$ cat src/rtl/video_packet_scheduler.sv
// video_packet_scheduler: walks one video frame line by line and issues the
// ordered packet requests (VSS/HSS, HBP, RGB, HFP or blanking) to a packet
// assembler, holding each request until it is acknowledged.
// Optional feature macro: BLANK_LPM_EN -- blanking lines request LPM
// (length 0) instead of one long HFP spanning the whole line.
module video_packet_scheduler #(
  parameter int V_W = 12,
  parameter int L_W = 16
) (
  input  logic           clk_sys,
  input  logic           rst_n,
  input  logic           enable,
  input  logic [V_W-1:0] cfg_vsa,
  input  logic [V_W-1:0] cfg_vbp,
  input  logic [V_W-1:0] cfg_vact,
  input  logic [V_W-1:0] cfg_vfp,
  input  logic [L_W-1:0] cfg_hbp,
  input  logic [L_W-1:0] cfg_hact,
  input  logic [L_W-1:0] cfg_hfp,
  output logic           pkt_req,
  output logic [2:0]     pkt_type,
  output logic [L_W-1:0] pkt_len,
  input  logic           pkt_ack,
  output logic           frame_start,
  output logic [V_W-1:0] line_cnt,
  output logic           busy
);

  typedef enum logic [2:0] {
    S_IDLE, S_SYNC, S_HBP, S_RGB, S_HFP, S_BLANK, S_LINE_END
  } state_t;

  localparam logic [2:0] PKT_VSS = 3'd0;
  localparam logic [2:0] PKT_HSS = 3'd1;
  localparam logic [2:0] PKT_HBP = 3'd2;
  localparam logic [2:0] PKT_RGB = 3'd3;
  localparam logic [2:0] PKT_HFP = 3'd4;
`ifdef BLANK_LPM_EN
  localparam logic [2:0] PKT_LPM = 3'd5;
`endif

  localparam logic [V_W+1:0] ONE_LINE = (V_W+2)'(1);

  state_t         r_state;
  state_t         w_next;
  logic [V_W+1:0] r_line;       // two spare bits so a full-size frame cannot alias
  logic [V_W+1:0] w_line_nxt;
  logic           w_capture;
  logic           r_entered;    // first cycle after any state change

  logic [V_W-1:0] r_vsa, r_vbp, r_vact, r_vfp;
  logic [L_W-1:0] r_hbp, r_hact, r_hfp;

  // Live total decides whether a frame may start; shadow sums steer the frame.
  logic [V_W+1:0] w_cfg_total;
  logic [V_W+1:0] w_total;
  logic [V_W+1:0] w_act_lo;
  logic [V_W+1:0] w_act_hi;
  logic           w_active;
  logic           w_last;

  assign w_cfg_total = {2'b00, cfg_vsa} + {2'b00, cfg_vbp} + {2'b00, cfg_vact} + {2'b00, cfg_vfp};
  assign w_total     = {2'b00, r_vsa} + {2'b00, r_vbp} + {2'b00, r_vact} + {2'b00, r_vfp};
  assign w_act_lo    = {2'b00, r_vsa} + {2'b00, r_vbp};
  assign w_act_hi    = w_act_lo + {2'b00, r_vact};
  assign w_active    = (r_line >= w_act_lo) && (r_line < w_act_hi);
  assign w_last      = (r_line == w_total - ONE_LINE);

`ifndef BLANK_LPM_EN
  // A blanking line spans the whole horizontal period; clamp if it overflows.
  logic [L_W+1:0] w_hsum;
  logic [L_W-1:0] w_blank_len;
  assign w_hsum      = {2'b00, r_hbp} + {2'b00, r_hact} + {2'b00, r_hfp};
  assign w_blank_len = (|w_hsum[L_W+1:L_W]) ? {L_W{1'b1}} : w_hsum[L_W-1:0];
`endif

  // State, line counter and shadow configuration registers.
  // NOTE: sequential state uses non-blocking (<=) so every register samples
  // the pre-edge values of its peers, independent of statement order.
  always_ff @(posedge clk_sys or negedge rst_n) begin
    if (!rst_n) begin
      r_state   <= S_IDLE;
      r_line    <= '0;
      r_entered <= 1'b0;
      r_vsa     <= '0;
      r_vbp     <= '0;
      r_vact    <= '0;
      r_vfp     <= '0;
      r_hbp     <= '0;
      r_hact    <= '0;
      r_hfp     <= '0;
    end else begin
      r_state   <= w_next;
      r_line    <= w_line_nxt;
      r_entered <= (w_next != r_state);
      if (w_capture) begin
        r_vsa  <= cfg_vsa;
        r_vbp  <= cfg_vbp;
        r_vact <= cfg_vact;
        r_vfp  <= cfg_vfp;
        r_hbp  <= cfg_hbp;
        r_hact <= cfg_hact;
        r_hfp  <= cfg_hfp;
      end
    end
  end

  // Next-state: packet states advance only on ack; LINE_END steps or wraps the line.
  // NOTE: every signal gets a default first so no path leaves it unassigned,
  // which would otherwise infer a latch.
  always_comb begin
    w_next     = r_state;
    w_line_nxt = r_line;
    w_capture  = 1'b0;
    unique case (r_state)
      S_IDLE: begin
        if (enable && (w_cfg_total != '0)) begin
          w_next    = S_SYNC;
          w_capture = 1'b1;
        end
      end
      S_SYNC:  if (pkt_ack) w_next = w_active ? S_HBP : S_BLANK;
      S_HBP:   if (pkt_ack) w_next = S_RGB;
      S_RGB:   if (pkt_ack) w_next = S_HFP;
      S_HFP:   if (pkt_ack) w_next = S_LINE_END;
      S_BLANK: if (pkt_ack) w_next = S_LINE_END;
      S_LINE_END: begin
        if (w_last) begin
          w_line_nxt = '0;
          w_capture  = 1'b1;
          w_next     = (enable && (w_cfg_total != '0)) ? S_SYNC : S_IDLE;
        end else begin
          w_line_nxt = r_line + ONE_LINE;
          w_next     = S_SYNC;
        end
      end
      default: w_next = S_IDLE;
    endcase
  end

  // Request outputs decoded from the current state and shadow lengths.
  always_comb begin
    pkt_req  = 1'b0;
    pkt_type = PKT_VSS;
    pkt_len  = '0;
    unique case (r_state)
      S_SYNC: begin
        pkt_req  = 1'b1;
        pkt_type = (r_line == '0) ? PKT_VSS : PKT_HSS;
      end
      S_HBP: begin
        pkt_req  = 1'b1;
        pkt_type = PKT_HBP;
        pkt_len  = r_hbp;
      end
      S_RGB: begin
        pkt_req  = 1'b1;
        pkt_type = PKT_RGB;
        pkt_len  = r_hact;
      end
      S_HFP: begin
        pkt_req  = 1'b1;
        pkt_type = PKT_HFP;
        pkt_len  = r_hfp;
      end
      S_BLANK: begin
        pkt_req  = 1'b1;
`ifdef BLANK_LPM_EN
        pkt_type = PKT_LPM;
`else
        pkt_type = PKT_HFP;
        pkt_len  = w_blank_len;
`endif
      end
      default: ;
    endcase
  end

  assign frame_start = (r_state == S_SYNC) && r_entered && (r_line == '0);
  assign line_cnt    = r_line[V_W-1:0];
  assign busy        = (r_state != S_IDLE);

endmodule

$ cat config.mk
export PLATFORM = ihp-sg13g2
export DESIGN_NAME = video_packet_scheduler
export DESIGN_NICKNAME = d
export VERILOG_FILES = /design/src/rtl/video_packet_scheduler.sv
export SDC_FILE = /design/constraint.sdc
export NUM_CORES = 1
export LEC_CHECK = 0
export BUFFER_PORTS_ARGS = -buffer_cell sg13g2_buf_1
export CELL_PAD_IN_SITES_DETAIL_PLACEMENT = 1
export CELL_PAD_IN_SITES_GLOBAL_PLACEMENT = 2
export CORE_MARGIN = 17
export CORE_UTILIZATION = 42
export DETAILED_ROUTE_END_ITERATION = 7
export PLACE_DENSITY = 0.95
export RECOVER_POWER = 25
export SYNTH_ARGS = -nofsm -noshare
export SYNTH_HDL_FRONTEND = slang
export SYNTH_SLANG_ARGS = --single-unit
$ cat constraint.sdc
create_clock -name clk_sys -period 9.2 [get_ports clk_sys]
set_input_delay 1.38 -clock clk_sys [delete_from_list [all_inputs] [get_ports clk_sys]]
set_output_delay 1.38 -clock clk_sys [all_outputs]
set_load 0.01 [all_outputs]
# Yosys cells after proc, flatten, opt, wreduce, memory -nomap -nowiden
# Cells that the tools add are included.
word_totals:
  reg_bits: 114
  word_cells: 59
op_classes:
  n_lt_le_gt_ge: 2
  addsub: 10
  n_eq_ne: 8
  reduce_logical: 11
  mux: 18
op_table:
  columns: ["cell", "n"]
  rows:
  - ["case mux 16 bit (4 select lines)", 1]
  - ["adder 13 x 12 -> 14 bit", 2]
  - ["adder 14 x 12 -> 14 bit", 2]
  - ["adder 12 x 12 -> 13 bit", 2]
  - ["adder 17 x 16 -> 18 bit", 1]
  - ["2-to-1 mux 3 bit", 6]
  - ["case mux 3 bit (6 select lines)", 1]
  - ["adder 16 x 16 -> 17 bit", 1]
  - ["2-to-1 mux 16 bit", 1]
  - ["adder 14 x 1 -> 14 bit (second input constant)", 1]
  - ["== test 14 bit", 1]
  - ["greater-or-equal comparator 14 x 13 -> 1 bit", 1]
  - ["logical NOT 14 bit", 1]
  - ["< comparator 14 bit", 1]
  - ["2-to-1 mux 14 bit", 1]
  - ["nonzero test 14 bit", 1]
  - ["subtractor 14 x 1 -> 14 bit (second input constant)", 1]
  - ["case mux 3 bit (4 select lines)", 1]
  - ["== test 3 bit (second input constant)", 3]
  - ["== test 3 x 2 -> 1 bit (second input constant)", 2]
  - ["2-to-1 mux 1 bit", 6]
  - ["OR reduction 5 bit", 1]
  - ["logical AND 1 bit", 4]
  - ["OR reduction 2 bit", 2]
  - ["5 further kinds", 5]

# Longest topological paths before layout
# Gate-level depths: netlist of run 1.
logic_depth:
  word_depth: 9
  mapped_depth: 29
  mapped_depth_nobuf: 18

# Least setup slack after synthesis of run 1
# No wires, ideal clock.
synth_timing:
  path_type: "register to output"
  from: "register r_hact[1]"
  to: "output pkt_len[11]"
  t_required_ns: 7.820
  arrival_time_ns: 2.966
  path_stages_with_launch: 24
  slack_ns: 4.854
  n_path_buf: 5
  path_cell_list: "dfrbpq_1 -> buf_1 -> or2_1 -> a22oi_1 -> a221oi_1 -> nor3_1 -> nor2_1 -> a221oi_1 -> buf_1 -> a21o_1 -> nand4_1 -> a221oi_1 -> o21ai_1 -> a21o_1 -> a21oi_1 -> a221oi_1 -> buf_1 -> o21ai_1 -> nand4_1 -> or3_1 -> and4_1 -> buf_1 -> buf_1 -> nand2b_1"
synth_between:
  elab_chain_len: 5
synth_lines:
  columns: ["item", "line_no", "source"]
  rows:
  - ["start: declaration", "52", "logic [L_W-1:0] r_hbp, r_hact, r_hfp;"]
  - ["start signal: assignment", "102", "r_hact <= cfg_hact;"]
  - ["adder 16 x 16 -> 17 bit *", "73", "assign w_hsum = {2'b00, r_hbp} + {2'b00, r_hact} + {2'b00, r_hfp};"]
  - ["adder 17 x 16 -> 18 bit *", "73", null]
  - ["OR reduction 2 bit", "74", "assign w_blank_len = (|w_hsum[L_W+1:L_W]) ? {L_W{1'b1}} : w_hsum[L_W-1:0];"]
  - ["2-to-1 mux 16 bit *", "74", null]
  - ["case mux 16 bit (4 select lines) *", "146", "unique case (r_state)"]
  - ["end: declaration", "22", "output logic [L_W-1:0] pkt_len,"]
# Every way passes the cells marked *; elsewhere a longest branch is shown, timed or not.

# Worst setup path after layout of run 1
layout_timing:
  from: "register r_hfp[1]"
  to: "output pkt_len[12]"
layout_between:
  elab_chain_len: 4
layout_lines:
  columns: ["item", "line_no", "source"]
  rows:
  - ["start: declaration", "52", null]
  - ["start signal: assignment", "103", "r_hfp <= cfg_hfp;"]
  - ["adder 17 x 16 -> 18 bit *", "73", null]
  - ["OR reduction 2 bit", "74", null]
  - ["2-to-1 mux 16 bit *", "74", null]
  - ["case mux 16 bit (4 select lines) *", "146", null]
# Marked as above.

==> flow_metrics.tcl, run 1 <==
set metrics [dict create \
    ys_types 34 \
    cts_tree "done" \
    cp.arrival_ns 4.49 \
    drv_fanout 1 \
    violations "fanout limit" \
    grt_pass1_vias 10200 \
    yosys-top-cells-count "xnor2_1, dfrbpq_1, o21ai_1, mux2_1, nor2_1" \
    ys_warn_count 1 \
    tap_cells 0 \
    port_buffers 133 \
    final_nets 1581 \
    routabilityCongestion 0.493 \
    start_util 0.432 \
    dr.pass1.iters 5 \
    drt_iter0_drc 564 \
    setup-tns-final_ns 0 \
    rsz0062_at_grt "no" \
    grt_pass1_wl_um 69400 \
    wl_per_cell_um 30.2 \
    synth_cells 1352 \
    hold_viol 0 \
    route.antenna.remaining_nets 0 \
    antenna_cells 0 \
    slew_violations 0 \
    ys.flop_type "dfrbpq_1" \
    dr_wl_metal4_um 1230 \
    max_freq_mhz 170 \
    syn_area_per_cell_um2 14.2 \
    io_pins 134 \
    fp.dieArea_um2 61200 \
    syn_area_um2 19100 \
    antenna_found_initial 0 \
    metal2Wirelength_um 24200 \
    ys_seq_elements 114 \
    fin_skew_ns 0.00853 \
    wirelength_um 45100 \
    clock-sinks 114 \
    wl_metal3_um 19700 \
    drc 0 \
    timing.slew.headroom 0.749 \
    vias 9938 \
    insertion_delay_ns 0.37 \
    status "finished, violations left" \
    clkTransAtPathRegs_ns 0.02 \
    hp-class "reg2reg" \
    tightest_slew_ns 0.629 \
    hpwl_um 35800 \
    cts_setup_buffers 0 \
    clk_path_buf_depth 3 \
    cts-root-buf "buf_8" \
    syn_to_final_growth_pct 8.95 \
    grt-ovfl-total 0 \
    worstPathMaxFanout 8 \
    seq_area_frac_synth 0.292 \
    synth_largest_area_cell "dfrbpq_1" \
    grt_usage 0.0954 \
    coreArea_um2 44300 \
    path_cells "and3_1 -> nand3_1 -> a221oi_1 -> a21oi_1 -> a21oi_1 -> a221oi_1 -> buf_1 -> nand3b_1 -> nand4_1 -> a221oi_1 -> o21ai_1 -> a21o_1 -> nand3_1 -> a221oi_1 -> nand3_1 -> nand4_1 -> or3_1 -> and4_1 -> buf_1 -> buf_1 -> nand2b_1 -> buf_1" \
    nFillCells 3157 \
    max_stage_delay_ns 0.58 \
    finalSetupViolCount 0 \
    ctsHoldBuffers 0 \
    end_kind "primary output" \
    numCtsBuffers 49 \
    critPathKind "reg2out" \
    post_cts_resized 0 \
    vias_per_cell 6.66 \
    rows 55 \
    yosys.area.top_type_share 0.292 \
    synth_area_leaders "dfrbpq_1, mux2_1, xnor2_1, o21ai_1, nor2_1" \
    dieWidth_um 247 \
    start_kind "flop" \
    h-tree-depth 5 \
    drv_cap 0 \
    dieHeight_um 247 \
    grt_max_degree 17 \
    timing.final.crit_share 0.638 \
    r2r_slack_ns 3.47 \
    drive_above_1_share 0.0382 \
    required_ns 7.82 \
    min_period_ns 5.87 \
    crit_slowest_cell "a221oi_1" \
    syn-num-nets 1452 \
    synth_most_common_cell "xnor2_1" \
]
-- final timing paths --
| check | from | to | depth (start not counted) |
|---|---|---|---|
| worst min register to register | r_vact[0] | r_vact[0] | 1 |
| max in group asynchronous | rst_n | r_hfp[0] | 8 |
| worst max register to register | r_vsa[0] | r_hbp[1] | 22 |
| worst min-delay path | r_vact[0] | r_vact[0] | 1 |
| worst max-delay path | r_hfp[1] | pkt_len[12] | 22 |
| min in group asynchronous | rst_n | r_vsa[8] | 1 |
-- per-layer routing --
metal   GRT usage  vias up  part of all wire
Metal4    0.00255        4             0.027
Metal5          0        -           0.00033
Metal3      0.147      189              0.44
Metal2      0.243     4672              0.54
Metal1          -     5073                 -
-- stage by stage --
step                hold slack [ns]  cell area, µm²  cells  utilization  worst slack, ns
floorplan                     0.299           19100   1352            -             4.85
global placement              0.311           19300   1430        0.435             3.89
detailed placement            0.313           19300   1430        0.435             3.58
CTS                           0.322           20900   1493        0.471             3.34
global route                  0.348           20900   1493        0.471             2.88
finish                        0.319           20900   1493        0.471             3.33
-- cell type report --
class	instances	area, µm²	area share
Clock inverter	14	76.2	0.00365
Inverter	53	288	0.0138
Clock buffer	49	1500	0.0721
Multi-Input combinational cell	1058	11900	0.571
Sequential cell	114	5580	0.268
Timing Repair Buffer	205	1490	0.0713
-- flip-flops by register name, summed over array words and instances, names as in the netlist --
name and cells:
r_entered 1, r_hact 16, r_hbp 16, r_hfp 16, r_line 14, r_state 3
r_vact 12, r_vbp 12, r_vfp 12, r_vsa 12
-- cells in the final DEF (no fill, tap or decap) --
cell and n:
xnor2_1 127, inv_1 67, and3_1 8, nor3_1 42, and4_1 5, nor4_1 12, nor2b_1 13, nand4_1 26
nand2_2 1, mux2_1 106, or3_1 10, dfrbpq_1 114, nor3_2 2, and2_1 35, buf_1 205, xor2_1 45
or2_1 32, nor4_2 4, nand2_1 98, a221oi_1 48, nand3_1 38, a22oi_1 49, a21oi_1 60, nand3b_1 6
o21ai_1 111, a21oi_2 1, a21o_1 42, buf_16 16, or4_1 5, buf_8 33, nor2_1 105, nand2b_1 27
-- critical path: cells and delay by family, from the launching register on --
kind,cells,cell delay (ns)
flops,1,0.26
buf+inv,4,0.60
compound gates,8,1.72
simple gates,10,1.51
-- cell families after synthesis --
family / after synthesis / synth area share
AO/OA/AOI/OAI: 311 / 0.174
XOR/XNOR: 172 / 0.130
buffers and inverters: 180 / 0.0859
flip-flops: 114 / 0.292
multiplexers: 106 / 0.100
AND/OR/NAND/NOR: 469 / 0.218
Power of run 1 is left out: the tool's default activity adds up to more than one toggle a clock period on the data nets, which glitch-free logic cannot reach.
==> run 2, diff against run 1 <==
- CORE_UTILIZATION: 42 -> 39
- PLACE_DENSITY: 0.95 -> 0.91
- clock period: 9.2 -> 6.1 ns (I/O delays scaled with it)
==> run 2 against run 1 <==
The run still ends with fanout limit unresolved; via count fell by 0.74%; cell count rose by 0.20%; count of clock-buffer cells in the layout did not move; worst hold slack improved by 0.0083 ns.
==> flow_metrics.tcl, run 2 (synthesis results as in run 1) <==
set metrics [dict create \
    grt_max_degree 17 \
    required_ns 6.34 \
    timing.final.crit_share 0.884 \
    drv_fanout 1 \
    drc 0 \
    final_cell_mix "buf_1, xnor2_1, dfrbpq_1" \
    path_cells "buf_1 -> and2_1 -> a21o_1 -> a221oi_1 -> o21ai_1 -> a221oi_1 -> buf_1 -> xnor2_1 -> xnor2_1 -> xnor2_1 -> nor2b_1 -> nor4_1 -> nor4_1 -> o21ai_1 -> nand4_1 -> nand4_1 -> mux2_1 -> nand4_1 -> o21ai_1 -> buf_4 -> buf_2 -> buf_1 -> mux2_1" \
    grt_pass1_wl_um 70200 \
    numCtsBuffers 49 \
    antenna_cells 0 \
    crit_slowest_cell "o21ai_1" \
    final_nets 1584 \
    fp.dieArea_um2 65300 \
    wirelength_um 44900 \
    top_regs "r_hact x16, r_hbp x16, r_hfp x16" \
    clkTransAtPathRegs_ns 0.02 \
    timing.slew.headroom 0.786 \
    drv_cap 0 \
    dr.pass1.iters 5 \
    syn_to_final_growth_pct 9.20 \
    cts_setup_buffers 0 \
    grt-ovfl-total 0 \
    cts_tree "done" \
    wl_per_cell_um 30.0 \
    hpwl_um 35800 \
    grt_pass1_vias 10200 \
    tap_cells 0 \
    max_freq_mhz 185 \
    final_common_cell "buf_1" \
    nFillCells 3478 \
    vias 9864 \
    cp.arrival_ns 5.64 \
    slew_violations 0 \
    fin_skew_ns 0.00863 \
    drive_above_1_share 0.0421 \
    port_buffers 133 \
    start_kind "flop" \
    start_util 0.395 \
    rows 58 \
    coreArea_um2 48400 \
    rsz0062_at_grt "no" \
    critPathKind "reg2reg" \
    finalSetupViolCount 0 \
    io_pins 134 \
    insertion_delay_ns 0.37 \
    dieWidth_um 256 \
    dieHeight_um 256 \
    violations "fanout limit" \
    max_stage_delay_ns 0.49 \
    worstPathMaxFanout 8 \
    hold_viol 0 \
    drt_iter0_drc 498 \
    h-tree-depth 5 \
    route.antenna.remaining_nets 0 \
    hp-class "reg2reg" \
    min_period_ns 5.40 \
    clock-sinks 114 \
    cts-root-buf "buf_8" \
    status "finished, violations left" \
    antenna_found_initial 0 \
    ctsHoldBuffers 0 \
    routabilityCongestion 0.502 \
    post_cts_resized 0 \
    clk_path_buf_depth 3 \
    tightest_slew_ns 0.535 \
    vias_per_cell 6.59 \
    end_kind "flop" \
    grt_usage 0.0903 \
    setup-tns-final_ns 0 \
]
==> run 2: changes by cell type in the layout (fill, tap and decap cells not counted) <==
cell   before  now
buf_4       0    3
buf_1     205  202
buf_2       0    3
==> run 2: metrics by stage <==
step                      std cells  utilization  setup WS (ns)  hold WS, ns  area [µm²]
after floorplan                1352            -           2.22        0.299       19100
after global placement         1433        0.399           1.07        0.309       19300
after detailed placement       1433        0.399          0.845        0.315       19300
after CTS                      1496        0.432          0.755        0.322       20900
after global routing           1496        0.432          0.262        0.347       20900
final                          1496        0.432          0.705        0.327       20900
==> run 2: layout make-up <==
cell class / instances / area (µm²) / area share
multi-input combinational: 1058 / 11900 / 0.570
timing repair buffer: 208 / 1540 / 0.0735
inverter: 53 / 288 / 0.0138
sequential: 114 / 5580 / 0.267
clock inverter: 14 / 76.2 / 0.00365
clock buffer: 49 / 1500 / 0.0720
==> run 2: critical path: cells and delay by family, from the launching register on <==
kind	cells	cell delay [ns]
muxes	2	0.40
and+or+nand+nor	7	1.30
AOI/OAI and AO/OA	6	1.83
DFF	1	0.21
xor gates and xnor gates	3	0.46
buffers and inverters	5	1.06
==> run 2: final timing paths <==
check / startpoint / endpoint / cells after the start / slack [ns]
min in group asynchronous: rst_n / r_vsa[11] / 1 / 0.94
max: r_vsa[0] / r_vbp[3] / 23 / 0.70
max in group asynchronous: rst_n / r_hbp[5] / 6 / 4.04
min: r_vact[0] / r_vact[0] / 1 / 0.33
max reg2reg: r_vsa[0] / r_vbp[3] / 23 / 0.70
min reg2reg: r_vact[0] / r_vact[0] / 1 / 0.33
==> run 2: metal layers <==
metal	global-route usage	vias up	wire length, µm
Metal5	0	-	7
Metal4	0	2	782
Metal3	0.141	149	19400
Metal2	0.230	4636	24700
Metal1	-	5077	-
Power of run 2 is left out for the same reason.
==> run 3, diff against run 2 <==
==> constraint.sdc (replaced) <==
create_clock -name clk_sys -period 6.1 [get_ports clk_sys]
set_input_delay 0.305 -clock clk_sys [delete_from_list [all_inputs] [get_ports clk_sys]]
set_output_delay 0.305 -clock clk_sys [all_outputs]
set_load 0.01 [all_outputs]
==> run 3 against run 2 <==
The run still ends with fanout limit unresolved; register-to-register slack worse by 0.12 ns; setup slack worse by 0.12 ns; worst hold slack worse by 0.21 ns; cell count about the same; final area about the same; routed wire length rose by 0.21%; die area stayed put; critical path depth decreased by 1; fmax decreased by 2.1%; first-iteration DRC count grew 19%; count of clock-buffer cells in the layout unchanged; critical path type unchanged; critical endpoint is now r_hact[0].
==> flow_metrics.tcl, run 3 (synthesis results as in run 1) <==
set metrics [dict create \
    wl_metal3_um 19500 \
    r2r_slack_ns 0.59 \
    min_to "r_hfp[5]" \
    critPathKind "reg2reg" \
    top_regs "r_hact x16, r_hbp x16, r_hfp x16" \
    dr_wl_metal4_um 1120 \
    wirelength_um 45000 \
    cts_setup_buffers 0 \
    cts_tree "done" \
    hold_start "cfg_hfp[5]" \
    io_pins 134 \
    h-tree-depth 5 \
    grt_pass1_wl_um 70700 \
    vias_per_cell 6.56 \
    dr.pass1.iters 4 \
    antenna_found_initial 0 \
    clk_path_buf_depth 3 \
    timing.final.crit_share 0.903 \
    grt_usage 0.0910 \
    start_kind "flop" \
    coreArea_um2 48400 \
    route.antenna.remaining_nets 0 \
    wl_per_cell_um 30.1 \
    grt_max_degree 17 \
    cts-root-buf "buf_8" \
    port_buffers 133 \
    grt-ovfl-total 0 \
    dieWidth_um 256 \
    finalSetupViolCount 0 \
    drt_iter0_drc 595 \
    drc 0 \
    clock-sinks 114 \
    numPlacedInstances 1432 \
    vias 9814 \
    status "finished, violations left" \
    tightest_slew_ns 0.773 \
    antenna_cells 0 \
    routabilityCongestion 0.501 \
    final_common_cell "buf_1" \
    numCtsBuffers 49 \
    clkTransAtPathRegs_ns 0.03 \
    drv_cap 0 \
    hp-class "in2reg" \
    hpwl_um 35700 \
    rr_startpoint "r_vsa[0]" \
    hold_depth 2 \
    timing.slew.headroom 0.692 \
    fin_skew_ns 0.0101 \
    final_cell_mix "buf_1, xnor2_1, dfrbpq_1" \
    stdcell_count 1495 \
    worstPathMaxFanout 8 \
    start_util 0.395 \
    tap_cells 0 \
    drv_fanout 1 \
    setup-tns-final_ns 0 \
    syn_to_final_growth_pct 9.13 \
    drive_above_1_share 0.0401 \
    max_freq_mhz 181 \
    end_kind "flop" \
    required_ns 6.34 \
    insertion_delay_ns 0.37 \
    post_cts_resized 0 \
    violations "fanout limit" \
    reg2reg_to "r_hact[0]" \
    metal2Wirelength_um 24400 \
    dieHeight_um 256 \
    slew_violations 0 \
    grt_pass1_vias 10300 \
    final_nets 1583 \
    min_period_ns 5.51 \
    rows 58 \
    rsz0062_at_grt "no" \
    cp.arrival_ns 5.76 \
    fp.dieArea_um2 65300 \
    hold_viol 0 \
    ctsHoldBuffers 0 \
    r2r_cells 22 \
]
run 3: worst max path at each step:
stage          startpoint   endpoint
6_report         r_vsa[0]  r_hact[0]
5_1_grt          r_vsa[0]   r_hbp[0]
4_1_cts          r_vsa[0]   r_hbp[1]
3_5_place_dp     r_vsa[0]   r_hbp[1]
3_3_place_gp     r_vsa[0]   r_hfp[1]
2_1_floorplan    r_vsa[0]   r_vsa[4]
run 3: final cells by class:
class                   instances  area (µm²)
inverters                      53         288
clock inverters                14        76.2
flip-flops and latches        114        5580
fillers                      3448       27500
clock buffers                  49        1500
repair buffers                207        1520
multi-input cells            1058       11900
run 3: per-layer routing:
metal | vias up | global-route usage | share of wire
Metal5 | - | 0 | 0
Metal4 | 0 | 0 | 0.025
Metal3 | 176 | 0.141 | 0.43
Metal2 | 4569 | 0.233 | 0.54
Metal1 | 5069 | - | -
run 3: critical path, stage by stage (launching register included):
cell      delay (ns)
dfrbpq_1        0.21
buf_1           0.16
and2_1          0.14
a21o_1          0.13
a221oi_1        0.38
o21ai_1         0.16
a221oi_1        0.42
buf_1           0.26
nor2_1          0.14
mux2_1          0.14
nor3_1          0.28
nor2_1          0.19
nor4_1          0.28
o21ai_1         0.20
nand4_1         0.09
nand4_1         0.26
mux2_1          0.20
nand4_1         0.28
o21ai_1         0.70
buf_8           0.24
buf_2           0.15
buf_2           0.17
mux2_1          0.19
run 3: through the flow:
step           hold slack [ns]  instance area (µm²)   util  setup WS [ns]
3_3_place_gp             0.310                19300  0.399           1.00
3_5_place_dp             0.310                19300  0.399          0.705
6_report                 0.121                20900  0.432          0.589
5_1_grt                 0.0816                20900  0.432          0.173
2_1_floorplan            0.299                19100      -           2.58
4_1_cts                 0.0902                20900  0.432          0.663
Power of run 3 is left out for the same reason.
